--- config.mk ---
export PLATFORM = asap7
export DESIGN_NAME = mult_ctrl
export DESIGN_NICKNAME = d
export VERILOG_FILES = /design/src/rtl/mult_pkg.sv /design/src/rtl/mult_ctrl_cnt.sv /design/src/rtl/mult_ctrl.sv
export SDC_FILE = /design/constraint.sdc
export NUM_CORES = 1
export LEC_CHECK = 0
export BUFFER_PORTS_ARGS = -buffer_cell BUFx2_ASAP7_75t_R
export CELL_PAD_IN_SITES_DETAIL_PLACEMENT = 1
export CELL_PAD_IN_SITES_GLOBAL_PLACEMENT = 2
export CORE_ASPECT_RATIO = 1.1
export CORE_MARGIN = 2
export CORE_UTILIZATION = 35
export CORNER = BC
export CTS_CLUSTER_SIZE = 8
export DETAILED_ROUTE_END_ITERATION = 12
export HOLD_SLACK_MARGIN = 12.0
export PLACE_DENSITY = 0.82
export REMOVE_ABC_BUFFERS = 1
export SLEW_MARGIN = 30
export SYNTH_ARGS = -nofsm -noshare
export SYNTH_HDL_FRONTEND = slang
export SYNTH_SLANG_ARGS = --single-unit
--- constraint.sdc ---
# times in ps, capacitances in fF
create_clock -name Mult_Ctrl_Clock -period 210 [get_ports Mult_Ctrl_Clock]
set_clock_uncertainty 10 [all_clocks]
set_input_delay 21 -clock Mult_Ctrl_Clock [delete_from_list [all_inputs] [get_ports Mult_Ctrl_Clock]]
set_output_delay 21 -clock Mult_Ctrl_Clock [all_outputs]
set_load 5 [all_outputs]
--- src/rtl/mult_pkg.sv ---
// Shared definitions for the shift-add multiplier sequencer: one-hot state
// encoding, bit positions for direct state decode, and default sizing.
package mult_pkg;

  localparam int WIDTH_DEF = 4;
  localparam int CNT_W_DEF = 3;

  localparam int I_IDLE  = 0;
  localparam int I_INIT  = 1;
  localparam int I_ADD   = 2;
  localparam int I_SHIFT = 3;
  localparam int I_DONE  = 4;

  typedef enum logic [4:0] {
    S_IDLE  = 5'b00001,
    S_INIT  = 5'b00010,
    S_ADD   = 5'b00100,
    S_SHIFT = 5'b01000,
    S_DONE  = 5'b10000
  } state_t;

endpackage

--- src/rtl/mult_ctrl_cnt.sv ---
// Iteration counter for the multiplier sequencer: synchronous clear,
// increment, and a terminal flag on the last bit position.
module mult_ctrl_cnt
  import mult_pkg::*;
#(
  parameter int WIDTH = WIDTH_DEF,
  parameter int CNT_W = CNT_W_DEF
) (
  input  logic             clk,
  input  logic             rst,
  input  logic             clr,
  input  logic             inc,
  output logic [CNT_W-1:0] count,
  output logic             term
);

  always_ff @(posedge clk or posedge rst) begin
    if (rst)      count <= '0;
    else if (clr) count <= '0;
    else if (inc) count <= count + CNT_W'(1);
  end

  assign term = (count == CNT_W'(WIDTH - 1));

endmodule

--- src/rtl/mult_ctrl.sv ---
// Sequencer for the shift-add multiplier datapath. Control outputs decode
// straight from one-hot state flops so the async product clear never glitches.
//
//   state | meaning
//   IDLE  | wait for start
//   INIT  | load operands, clear product, reset count/carry
//   ADD   | load adder sum into product high half, latch carry-out
//   SHIFT | shift product/multiplier right, carry into product MSB
//   DONE  | one-cycle done pulse, product valid
module mult_ctrl
  import mult_pkg::*;
#(
  parameter int WIDTH = WIDTH_DEF,
  parameter int CNT_W = CNT_W_DEF
) (
  input  logic Mult_Ctrl_Clock,
  input  logic Mult_Ctrl_Clear,
  input  logic Mult_Ctrl_Start,
  input  logic Mult_Ctrl_Q0,
  input  logic Mult_Ctrl_Adder_Cout,
  output logic Mult_Ctrl_Load_Ops,
  output logic Mult_Ctrl_Clear_P,
  output logic Mult_Ctrl_Load_P,
  output logic Mult_Ctrl_Shift,
  output logic Mult_Ctrl_Carry,
  output logic Mult_Ctrl_Busy,
  output logic Mult_Ctrl_Done
);

  state_t           state, state_nxt;
  logic             carry_q, carry_nxt;
  logic             busy_q, busy_nxt;
  logic             cnt_clr, cnt_inc;
  logic [CNT_W-1:0] count;
  logic             term;

  mult_ctrl_cnt #(
    .WIDTH (WIDTH),
    .CNT_W (CNT_W)
  ) u_cnt (
    .clk   (Mult_Ctrl_Clock),
    .rst   (Mult_Ctrl_Clear),
    .clr   (cnt_clr),
    .inc   (cnt_inc),
    .count (count),
    .term  (term)
  );

  always_ff @(posedge Mult_Ctrl_Clock or posedge Mult_Ctrl_Clear) begin
    if (Mult_Ctrl_Clear) begin
      state   <= S_IDLE;
      carry_q <= 1'b0;
      busy_q  <= 1'b0;
    end else begin
      state   <= state_nxt;
      carry_q <= carry_nxt;
      busy_q  <= busy_nxt;
    end
  end

  always_comb begin
    state_nxt = state;
    carry_nxt = carry_q;
    cnt_clr   = 1'b0;
    cnt_inc   = 1'b0;
    case (state)
      S_IDLE: begin
        if (Mult_Ctrl_Start) state_nxt = S_INIT;
      end
      S_INIT: begin
        cnt_clr   = 1'b1;
        carry_nxt = 1'b0;
        state_nxt = Mult_Ctrl_Q0 ? S_ADD : S_SHIFT;
      end
      S_ADD: begin
        carry_nxt = Mult_Ctrl_Adder_Cout;
        state_nxt = S_SHIFT;
      end
      S_SHIFT: begin
        carry_nxt = 1'b0;
        cnt_inc   = 1'b1;
        if (term)              state_nxt = S_DONE;
        else if (Mult_Ctrl_Q0) state_nxt = S_ADD;
        else                   state_nxt = S_SHIFT;
      end
      S_DONE: begin
        state_nxt = S_IDLE;
      end
      default: begin
        state_nxt = S_IDLE;
        carry_nxt = 1'b0;
      end
    endcase
    // Busy gets its own flop so it is not an OR of state bits
    busy_nxt = state_nxt[I_INIT] | state_nxt[I_ADD] | state_nxt[I_SHIFT];
  end

  assign Mult_Ctrl_Load_Ops = state[I_INIT];
  assign Mult_Ctrl_Clear_P  = state[I_INIT];
  assign Mult_Ctrl_Load_P   = state[I_ADD];
  assign Mult_Ctrl_Shift    = state[I_SHIFT];
  assign Mult_Ctrl_Carry    = state[I_SHIFT] & carry_q;
  assign Mult_Ctrl_Busy     = busy_q;
  assign Mult_Ctrl_Done     = state[I_DONE];

endmodule

==> results of run 1 <==
==> power by group <==
group / internal [mW] / switching [mW]
registers: 0.0734 / 0.0247
logic: 0.0551 / 0.0600
clock network: 0.0404 / 0.0256
==> sequential cells by signal, indices dropped and copies added, names as in the netlist <==
register        count
state               5
u_cnt.count         3
Mult_Ctrl_Busy      1
carry_q             1
==> layout make-up <==
class	instances	area, sq um
inverters	12	0.583
multi-input cells	32	3.60
well taps	36	1.05
fillers	172	10.8
tie cells	10	0.437
repair buffers	19	1.39
clock buffers	4	0.394
flip-flops and latches	10	3.79
==> kinds of logic (layout without fill, tap and decap cells) <==
group,Yosys count,count (layout),synth area share
AOI/OAI and AO/OA,5,5,0.0637
xor gates and xnor gates,3,3,0.0602
other,1,10,0.00531
buffers and inverters,14,35,0.0973
and+or+nand+nor,24,24,0.313
DFF,10,10,0.460
==> metal layers <==
layer	wire, um	part of all wire
M7	0	0
M6	0	0
M5	8	0.049
M4	14	0.086
M3	82	0.50
M2	58	0.36
==> worst max-delay path by stage <==
stage | startpoint | to | slack, ps | cells past startpoint
floorplan | state[1] | state[2] | 35 | 4
detailed placement | state[1] | state[2] | 40 | 4
finish | state[1] | state[2] | 38 | 4
CTS | state[1] | state[2] | 37 | 4
global route | state[1] | state[2] | 34 | 4
global placement | state[1] | state[2] | 40 | 4
==> tightest hold or removal path, stage by stage <==
cell,delay [ps]
BUFx2,10
BUFx2,12
BUFx2,12
INVx1,25
==> Yosys cell counts <==
cell type | count | area share
DFFASRHQNx1 | 10 | 0.46
INVx1 | 10 | 0.053
AND2x2 | 5 | 0.053
AND4x1 | 4 | 0.050
AND3x1 | 3 | 0.032
OR3x1 | 3 | 0.032
AND5x1 | 2 | 0.028
AO21x1 | 2 | 0.021
INVx3 | 2 | 0.018
NOR2x1 | 2 | 0.021
AND4x2 | 1 | 0.014
AND5x2 | 1 | 0.035
AOI21x1 | 1 | 0.014
BUFx2 | 1 | 0.0088
BUFx6f | 1 | 0.018
NOR2x2 | 1 | 0.018
NOR3x1 | 1 | 0.019
OA211x2 | 1 | 0.014
OAI21x1 | 1 | 0.014
OR2x2 | 1 | 0.011
TIEHIx1 | 1 | 0.0053
XNOR2x1 | 1 | 0.021
XNOR2x2 | 1 | 0.019
XOR2x2 | 1 | 0.019
==> out/qor.csv, run 1 <==
stage;metric;value;unit
outcome;status;finished clean;
die;num rows;18;
global_routing;largest net degree at the start of global routing;11;
die;Die Y;9.09;um
clocking;postcts setup bufs;0;
route;DR WL/cell;1.33;um
sta;fin crit share;0.819;
placement;placed cell count;111;
clocking;clock-pin slew on the worst setup and hold paths;15;ps
finish;Finished Cell Area;11.2;sq um
logic_synthesis;synth warn;1;
sta;worst slew pin tran;62.8;ps
sta;max-slew violation count;0;
sta;Setup-failing EPs final;0;
finish;commonest non-fill, non-tap cells in the layout;22 x BUFx2, 10 x DFFASRHQNx1, 10 x TIEHIx1, 10 x INVx1, 5 x AND2x2;
worst_setup_path;Largest stage delay, worst path;63;ps
global_routing;vias in the first global route;613;
global_routing;GRT Total Usage;0.0283;
worst_setup_path;FF-to-FF Start;state[1];
clocking;Inserted Clock Buffers;3;
sta;Fin Setup TNS;0;ps
finish;share of post-route cells with drive strength above 1;0.425;
pwr;Overall Power;0.279;mW
clocking;TritonCTS clock tree;done;
sta;RSZ-0062 raised after global routing;false;
finish;post-layout net count;93;
logic_synthesis;Yosys reg bits;10;
global_routing;GRT busiest layer;M3;
clocking;worst-skew pair later-pin latency;29;ps
finish;final non-filler cell total;123;
finish;commonest non-fill, non-tap cell in the layout;BUFx2;
clocking;H-tree depth;1;
clocking;post-cts resize count;0;
worst_setup_path;R2R depth;4;
die;I/O Pins;12;
worst_setup_path;slowest stage cell on the critical path;DFFASRHQNx1;
route;Routed Antenna Nets;0;
worst_setup_path;Req. time, crit path;216;ps
placement;dpl ws;39.7;ps
job;Max-cap violations;0;
die;die width;8.63;um
worst_setup_path;cells along the critical path;INVx3 -> AND5x2 -> AO21x1 -> AND2x2;
sta;Max-Slew Margin vs Limit;0.804;
clocking;Root Buffer;BUFx2;
worst_setup_path;endpoint class of the critical path;flop;
global_routing;M2 usage;0.0520;
logic_synthesis;Yosys cell types;24;
route;vias post-DR;595;
hold_path;Min-Delay Path Class;in2async;
finish;number of diodes;0;
route;Vias/cell;4.84;
sta;final worst setup slack;38.1;ps
route;DRT iter0 DRCs;18;
pwr;LEAKAGE;5.41;nW
route;1st-pass router iterations;2;
logic_synthesis;Post-Syn Instances;57;
placement;routability cong.;0.520;
pwr;power density over cell area;24800;nW/um^2
sta;Fin Hold WS;17.3;ps
sta;Max Freq;5.82;GHz
route;final WL;163;um
logic_synthesis;area of the mapped netlist;8.24;sq um
placement;hpwl dp;130;um
die;core area;22.0;sq um
die;die area;78.4;sq um
placement;Post-DP Area;10.3;sq um
clocking;CTS Buffer Depth;2;
global_routing;GR Util M4;0.0158;
pwr;peak supply drop;0.00652;V
worst_setup_path;Worst EP arrival;178;ps
worst_setup_path;critical path class;reg2reg;
sta;Fin. Hold Viols;0;
worst_setup_path;CP top delay family;flip-flops;
finish;Final Util;0.510;
logic_synthesis;sequential fraction of the synthesis area;0.460;
global_routing;GRT overflow;0;
worst_setup_path;CP Launch Type;flop;
clocking;CTS Sinks;10;
global_routing;first-pass GRT wire length;277;um
worst_setup_path;worst-path fanout max;8;
placement;IO buf count;11;
worst_setup_path;crit path buf inv count;1;
logic_synthesis;Avg Inst Size Synth;0.145;sq um
die;Initial Util;0.374;
sta;fin crit period;172;ps
worst_setup_path;R2R Setup Slk;38;ps
global_routing;M3 capacity usage during global routing;0.0563;
clocking;hold_buf cts;8;
route;DRC;0;
finish;P&R area growth vs syn;36.5;%
worst_setup_path;Reg2Reg Capture Point;state[2];
Power figures use the tool's default switching activity.
==> run 2, diff against run 1 <==
--- a/config.mk
+++ b/config.mk
@@ -5,17 +5,18 @@
 export SDC_FILE = /design/constraint.sdc
 export NUM_CORES = 1
 export LEC_CHECK = 0
+export ABC_AREA = 1
 export BUFFER_PORTS_ARGS = -buffer_cell BUFx2_ASAP7_75t_R
 export CELL_PAD_IN_SITES_DETAIL_PLACEMENT = 1
 export CELL_PAD_IN_SITES_GLOBAL_PLACEMENT = 2
 export CORE_ASPECT_RATIO = 1.1
 export CORE_MARGIN = 2
-export CORE_UTILIZATION = 35
+export CORE_UTILIZATION = 36
 export CORNER = BC
 export CTS_CLUSTER_SIZE = 8
 export DETAILED_ROUTE_END_ITERATION = 12
 export HOLD_SLACK_MARGIN = 12.0
-export PLACE_DENSITY = 0.82
+export PLACE_DENSITY = 0.83
 export REMOVE_ABC_BUFFERS = 1
 export SLEW_MARGIN = 30
 export SYNTH_ARGS = -nofsm -noshare
==> constraint.sdc (replaced) <==
# times in ps, capacitances in fF
create_clock -name Mult_Ctrl_Clock -period 170 [get_ports Mult_Ctrl_Clock]
set_clock_uncertainty 10 [all_clocks]
set_input_delay 17 -clock Mult_Ctrl_Clock [delete_from_list [all_inputs] [get_ports Mult_Ctrl_Clock]]
set_output_delay 17 -clock Mult_Ctrl_Clock [all_outputs]
set_load 5 [all_outputs]
==> out/qor.csv, run 2 <==
stage;metric;value;unit;change
global_routing;GRT busiest layer;M3;;
job;Max-cap violations;0;;unchanged
logic_synthesis;Yosys reg bits;10;;unchanged
pwr;internal power;0.289;mW;+71%
placement;routability cong.;0.487;;-6.5%
pwr;peak supply drop;0.0101;V;+55%
die;num rows;19;;+1
sta;fin crit period;169;ps;-2.78 ps
die;Die Y;9.54;um;+5.0%
worst_setup_path;endpoint class of the critical path;flop;;
pwr;Switch Pwr;0.241;mW;+120%
pwr;LEAKAGE;7.34;nW;+36%
logic_synthesis;Avg Inst Size Synth;0.136;sq um;-6.1%
clocking;Inserted Clock Buffers;3;;unchanged
sta;worst slew pin tran;63.3;ps;+0.505 ps
logic_synthesis;area of the mapped netlist;10.0;sq um;+22%
worst_setup_path;Req. time, crit path;177;ps;-40 ps
logic_synthesis;ranking of synthesized cells by area;DFFASRHQNx1 38%, NAND2x2 7.3%, NAND2x1 7.0%;;
logic_synthesis;synth warn;1;;unchanged
logic_synthesis;Synth top area share;0.377;;-0.0828
worst_setup_path;end of the critical path;u_cnt.count[0];;
clocking;TritonCTS clock tree;done;;
die;core area;25.5;sq um;+16%
sta;fin crit share;0.995;;+0.176
route;DR WL/cell;1.24;um;-6.2%
finish;number of diodes;0;;unchanged
clocking;post-cts resize count;0;;unchanged
clocking;CTS Sinks;10;;unchanged
sta;RSZ-0062 raised after global routing;true;;
global_routing;M3 capacity usage during global routing;0.0614;;+0.00516
sta;Fin Setup TNS;0;ps;unchanged
route;DRT iter0 DRCs;5;;-13
finish;Finished Cell Area;14.0;sq um;+25%
worst_setup_path;CP Launch Point;state[1];;
worst_setup_path;FF-to-FF Start;state[1];;
sta;Setup-failing EPs final;0;;unchanged
placement;hpwl dp;159;um;+23%
global_routing;GRT Total Usage;0.0308;;+0.00250
sta;Fin Hold WS;12.8;ps;-4.45 ps
clocking;worst-skew pair later-pin latency;29;ps;about the same
finish;largest reg by FF count;state;;
pwr;Clock power frac;0.154;;-0.082
logic_synthesis;top-count cell post-synth;DFFASRHQNx1;;
worst_setup_path;critical path class;reg2reg;;
finish;post-layout net count;120;;+29%
worst_setup_path;worst-path fanout max;6;;-2
clocking;clock-pin slew on the worst setup and hold paths;15;ps;about the same
global_routing;GRT overflow;0;;unchanged
route;Vias/cell;4.56;;-5.8%
logic_synthesis;sequential fraction of the synthesis area;0.377;;-0.0828
placement;placed cell count;134;;+21%
die;I/O Pins;12;;unchanged
logic_synthesis;Post-Syn Instances;74;;+30%
outcome;status;finished clean;;
clocking;Root Buffer;BUFx2;;
logic_synthesis;area leader, netlist;DFFASRHQNx1;;
worst_setup_path;Reg2Reg Capture Point;u_cnt.count[0];;
global_routing;GR Util M4;0.0160;;+0.000219
sta;Max Freq;5.91;GHz;+1.6%
sta;Fin. Hold Viols;0;;unchanged
pwr;Overall Power;0.530;mW;+90%
worst_setup_path;Worst EP arrival;176;ps;-2 ps
hold_path;Min-Delay Path Class;in2async;;
finish;P&R area growth vs syn;39.6;%;
finish;final non-filler cell total;152;;+24%
finish;share of post-route cells with drive strength above 1;0.474;;+0.0484
finish;Final Util;0.550;;+0.0404
sta;max-slew violation count;0;;unchanged
pwr;Comb power frac;0.591;;+0.179
finish;commonest non-fill, non-tap cell in the layout;BUFx2;;
sta;Max-Slew Margin vs Limit;0.802;;-0.00158
finish;max FFs per register;5;;unchanged
route;Routed Antenna Nets;0;;unchanged
sta;final worst setup slack;0.875;ps;-37.2 ps
finish;Top Registers;state (5), u_cnt.count (3);;
pwr;switching share of power;0.455;;+0.0599
die;die area;86.2;sq um;+10%
global_routing;M2 usage;0.0591;;+0.00710
clocking;H-tree depth;1;;unchanged
placement;IO buf count;11;;unchanged
logic_synthesis;Synth Flop Type;DFFASRHQNx1;;
worst_setup_path;CP Launch Type;flop;;
die;Initial Util;0.394;;+0.0205
clocking;CTS Buffer Depth;2;;unchanged
die;die width;9.04;um;+4.8%
route;DRC;0;;unchanged
pwr;power density over cell area;37800;nW/um^2;+52%
route;1st-pass router iterations;2;;unchanged
global_routing;vias in the first global route;697;;+14%
placement;dpl ws;1.68;ps;-38.0 ps
placement;Post-DP Area;12.5;sq um;+22%
global_routing;first-pass GRT wire length;326;um;+18%
logic_synthesis;Yosys cell types;23;;-4.2%
logic_synthesis;ys async rst share;1.00;;unchanged
worst_setup_path;R2R Setup Slk;0.9;ps;-37 ps
worst_setup_path;R2R depth;6;;+2
route;vias post-DR;693;;+16%
pwr;Sequential Power Share;0.255;;-0.096
route;final WL;189;um;+16%
global_routing;largest net degree at the start of global routing;11;;unchanged
finish;commonest non-fill, non-tap cells in the layout;23 x BUFx2, 10 x DFFASRHQNx1, 10 x TIEHIx1, 9 x INVx1;;
logic_synthesis;Commonest cells post-synth;10 x DFFASRHQNx1, 9 x INVx1, 8 x NAND2x1, 8 x NOR2x1, 5 x NAND2x2;;
==> run 2: kinds of logic (layout without fill, tap and decap cells) <==
group / count (synthesis) / in the layout / share of synthesized area
and+or+nand+nor: 32 / 32 / 0.369
other: 1 / 10 / 0.00435
xor gates and xnor gates: 1 / 1 / 0.0160
DFF: 10 / 10 / 0.377
buffers and inverters: 19 / 50 / 0.115
AOI/OAI and AO/OA: 11 / 11 / 0.119
==> run 2: how the worst min path moves through the flow <==
stage / from / endpoint / cells after the start
4_1_cts: Mult_Ctrl_Clear / state[3] / 4
3_3_place_gp: Mult_Ctrl_Adder_Cout / carry_q / 3
5_1_grt: Mult_Ctrl_Q0 / state[3] / 5
6_report: Mult_Ctrl_Clear / u_cnt.count[0] / 4
2_1_floorplan: Mult_Ctrl_Clear / Mult_Ctrl_Busy / 1
3_5_place_dp: Mult_Ctrl_Clear / state[3] / 2
==> run 2: routing by layer <==
layer	vias to the layer above	wire length [um]
M1	290	-
M5	0	7
M4	10	13
M6	0	0
M2	370	73
M3	23	94
M7	-	0
==> run 2: timing repair <==
| item | 4_1_cts | 5_1_grt |
|---|---|---|
| setup buffers | 0 | 5 |
| hold buffers | 9 | 0 |
| hold endpoints to repair | 16 | 0 |
| endpoints found under the setup margin | 1 | 5 |
| pin swaps | 0 | 2 |
==> run 2: worst max-delay path, stage by stage, from the launching register on <==
cell and delay, ps:
DFFASRHQNx1 56, NAND2x2 19, NOR2x2 13, NAND2x2 20, INVx4 8, NAND2x1 8
AND3x2 20
==> run 2: power by group through the flow <==
stage / registers (mW) / clock network, mW / logic [mW]
2_1_floorplan: 0.142 / 0 / 0.219
3_3_place_gp: 0.137 / 0 / 0.286
6_report: 0.135 / 0.0814 / 0.313
4_1_cts: 0.136 / 0.0824 / 0.293
3_5_place_dp: 0.138 / 0 / 0.288
5_1_grt: 0.137 / 0.0860 / 0.328
==> run 2: final cells by class <==
| type | count | area (sq um) |
|---|---|---|
| repair buffers | 29 | 2.30 |
| inverters | 17 | 0.933 |
| well taps | 38 | 1.11 |
| tie cells | 10 | 0.437 |
| clock buffers | 4 | 0.394 |
| flip-flops and latches | 10 | 3.79 |
| multi-input cells | 44 | 5.06 |
| fillers | 200 | 11.5 |
==> run 3, diff against run 2 <==
--- a/config.mk
+++ b/config.mk
@@ -9,7 +9,7 @@
 export BUFFER_PORTS_ARGS = -buffer_cell BUFx2_ASAP7_75t_R
 export CELL_PAD_IN_SITES_DETAIL_PLACEMENT = 1
 export CELL_PAD_IN_SITES_GLOBAL_PLACEMENT = 2
-export CORE_ASPECT_RATIO = 1.1
+export CORE_ASPECT_RATIO = 0.7
 export CORE_MARGIN = 2
 export CORE_UTILIZATION = 36
 export CORNER = BC
==> out/qor.csv, run 3 (same netlist as run 2, synthesis figures left out) <==
stage;metric;value;unit;change
outcome;status;finished clean;;
clocking;CTS Sinks;10;;unchanged
die;num rows;15;;-4
route;final WL;208;um;+10%
finish;largest reg by FF count;state;;
route;1st-pass router iterations;2;;unchanged
global_routing;GRT Total Usage;0.0294;;-0.00141
worst_setup_path;Req. time, crit path;177;ps;about the same
die;core area;25.2;sq um;-1.3%
global_routing;GRT overflow;0;;unchanged
finish;commonest non-fill, non-tap cell in the layout;BUFx2;;
job;Max-cap violations;0;;unchanged
worst_setup_path;FF-to-FF Start;state[2];;
finish;Fill cells;200;;unchanged
worst_setup_path;worst-path fanout max;5;;-1
worst_setup_path;cells along the critical path;INVx2 -> NOR2x2 -> NAND2x2 -> BUFx3 -> NAND2x1 -> AND3x2;;
pwr;internal power;0.295;mW;+2.2%
sta;fin crit period;167;ps;-2.05 ps
die;I/O Pins;12;;unchanged
clocking;CTS Buffer Depth;2;;unchanged
placement;dpl ws;1.19;ps;-0.488 ps
finish;area of the multi-input gates;5.06;sq um;unchanged
sta;Max Freq;5.99;GHz;+1.2%
pwr;LEAKAGE;7.57;nW;+3.2%
clocking;worst-skew pair later-pin latency;29;ps;about the same
worst_setup_path;CP top delay family;flip-flops;;
hold_path;Min-Delay Path Class;in2async;;
die;die area;86.8;sq um;+0.72%
sta;max-slew violation count;0;;unchanged
clocking;H-tree depth;1;;unchanged
route;DRT iter0 DRCs;16;;+11
die;Die Y;8.42;um;-12%
worst_setup_path;slowest stage cell on the critical path;DFFASRHQNx1;;
clocking;post-cts resize count;0;;unchanged
finish;number of diodes;0;;unchanged
worst_setup_path;endpoint class of the critical path;flop;;
pwr;switching share of power;0.456;;+0.000907
clocking;Root Buffer;BUFx2;;
worst_setup_path;CP Launch Type;flop;;
sta;Fin. Hold Viols;0;;unchanged
pwr;peak supply drop;0.00558;V;-45%
clocking;Inserted Clock Buffers;3;;unchanged
finish;max FFs per register;5;;unchanged
pwr;power density over cell area;38800;nW/um^2;+2.8%
worst_setup_path;CP Launch Point;state[2];;
die;die width;10.3;um;+14%
pwr;Clock power frac;0.153;;about the same
global_routing;vias in the first global route;650;;-6.7%
route;Routed Antenna Nets;0;;unchanged
route;DR WL/cell;1.42;um;+15%
route;Vias/cell;4.82;;+5.8%
pwr;Sequential Power Share;0.251;;-0.004
placement;IO buf count;11;;unchanged
worst_setup_path;crit path buf inv count;2;;+1
sta;Setup-failing EPs final;0;;unchanged
sta;final worst setup slack;2.92;ps;+2.05 ps
route;vias post-DR;704;;+1.6%
worst_setup_path;Worst EP arrival;174;ps;-2 ps
finish;Top Registers;state (5), u_cnt.count (3);;
worst_setup_path;critical path class;reg2reg;;
placement;routability cong.;0.486;;about the same
pwr;Comb power frac;0.596;;+0.005
global_routing;largest net degree at the start of global routing;11;;unchanged
sta;worst slew pin tran;67.0;ps;+3.75 ps
finish;commonest non-fill, non-tap cells in the layout;23 x BUFx2, 10 x DFFASRHQNx1, 10 x TIEHIx1, 10 x BUFx3, 9 x INVx1;;
worst_setup_path;Largest stage delay, worst path;60;ps;+4 ps
placement;hpwl dp;162;um;+1.8%
global_routing;first-pass GRT wire length;311;um;-4.6%
pwr;Switch Pwr;0.247;mW;+2.6%
finish;share of post-route cells with drive strength above 1;0.483;;+0.00907
pwr;Overall Power;0.542;mW;+2.4%
clocking;clock-pin slew on the worst setup and hold paths;16;ps;about the same
clocking;TritonCTS clock tree;done;;
route;DRC;0;;unchanged
finish;Storage cell area;3.79;sq um;unchanged
die;Initial Util;0.399;;+0.00525
sta;Max-Slew Margin vs Limit;0.791;;-0.0117
finish;P&R area growth vs syn;39.0;%;
finish;post-layout net count;122;;+1.7%
sta;fin crit share;0.983;;-0.0120
[run 3: final timing paths]
kind	to	slack, ps	cells past startpoint
setup / recovery	u_cnt.count[0]	3	6
hold / removal	u_cnt.count[1]	14	4
setup reg to reg	u_cnt.count[0]	3	6
hold reg to reg	carry_q	29	1
max in group asynchronous	state[0]	102	4
min in group Mult_Ctrl_Clock	state[3]	15	5
[run 3: per-stage QoR]
step                      utilization  cells  setup TNS, ps  hold WS, ps  instance area (sq um)
after detailed placement        0.494    128              0         20.5                   12.4
after global routing            0.555    146         -0.794         13.8                   14.0
after CTS                       0.541    142              0         13.8                   13.6
after floorplan                     -     81          -10.5         5.55                   10.2
final                           0.555    146              0         13.7                   14.0
after global placement          0.494    128              0         20.4                   12.4
[run 3: layout make-up]
| cell class | count | share of cell area |
|---|---|---|
| clock buffers | 4 | 0.0282 |
| inverters | 17 | 0.0668 |
| multi-input cells | 44 | 0.362 |
| flip-flops and latches | 10 | 0.271 |
| well taps | 30 | 0.0626 |
| tie cells | 10 | 0.0313 |
| repair buffers | 31 | 0.177 |
[run 3: what timing repair did]
| action | 4_1_cts | 5_1_grt |
|---|---|---|
| endpoints found under the setup margin | 3 | 3 |
| hold endpoints to repair | 16 | 0 |
| cloned | 0 | 0 |
| hold buffers | 9 | 0 |
| setup buffers | 1 | 4 |
| pin swaps | 0 | 2 |
[run 3: worst min-delay path: cells and delay by family]
kind	cells	cell delay, ps
buffers and inverters	4	62
[run 3: metal layers]
layer / part of all wire / global-route usage / wire length (um)
M7: 0 / 0 / 0
M6: 0 / 0 / 0
M5: 0.058 / 0.0164 / 12
M4: 0.038 / 0.0104 / 8
M3: 0.46 / 0.0529 / 95
M2: 0.44 / 0.0646 / 91
[run 3: power groups by stage]
stage / registers (mW) / logic (mW) / clock network [mW]
2_1_floorplan: 0.142 / 0.219 / 0
3_3_place_gp: 0.143 / 0.291 / 0
3_5_place_dp: 0.143 / 0.293 / 0
4_1_cts: 0.136 / 0.310 / 0.0834
5_1_grt: 0.138 / 0.339 / 0.0864
6_report: 0.136 / 0.323 / 0.0831
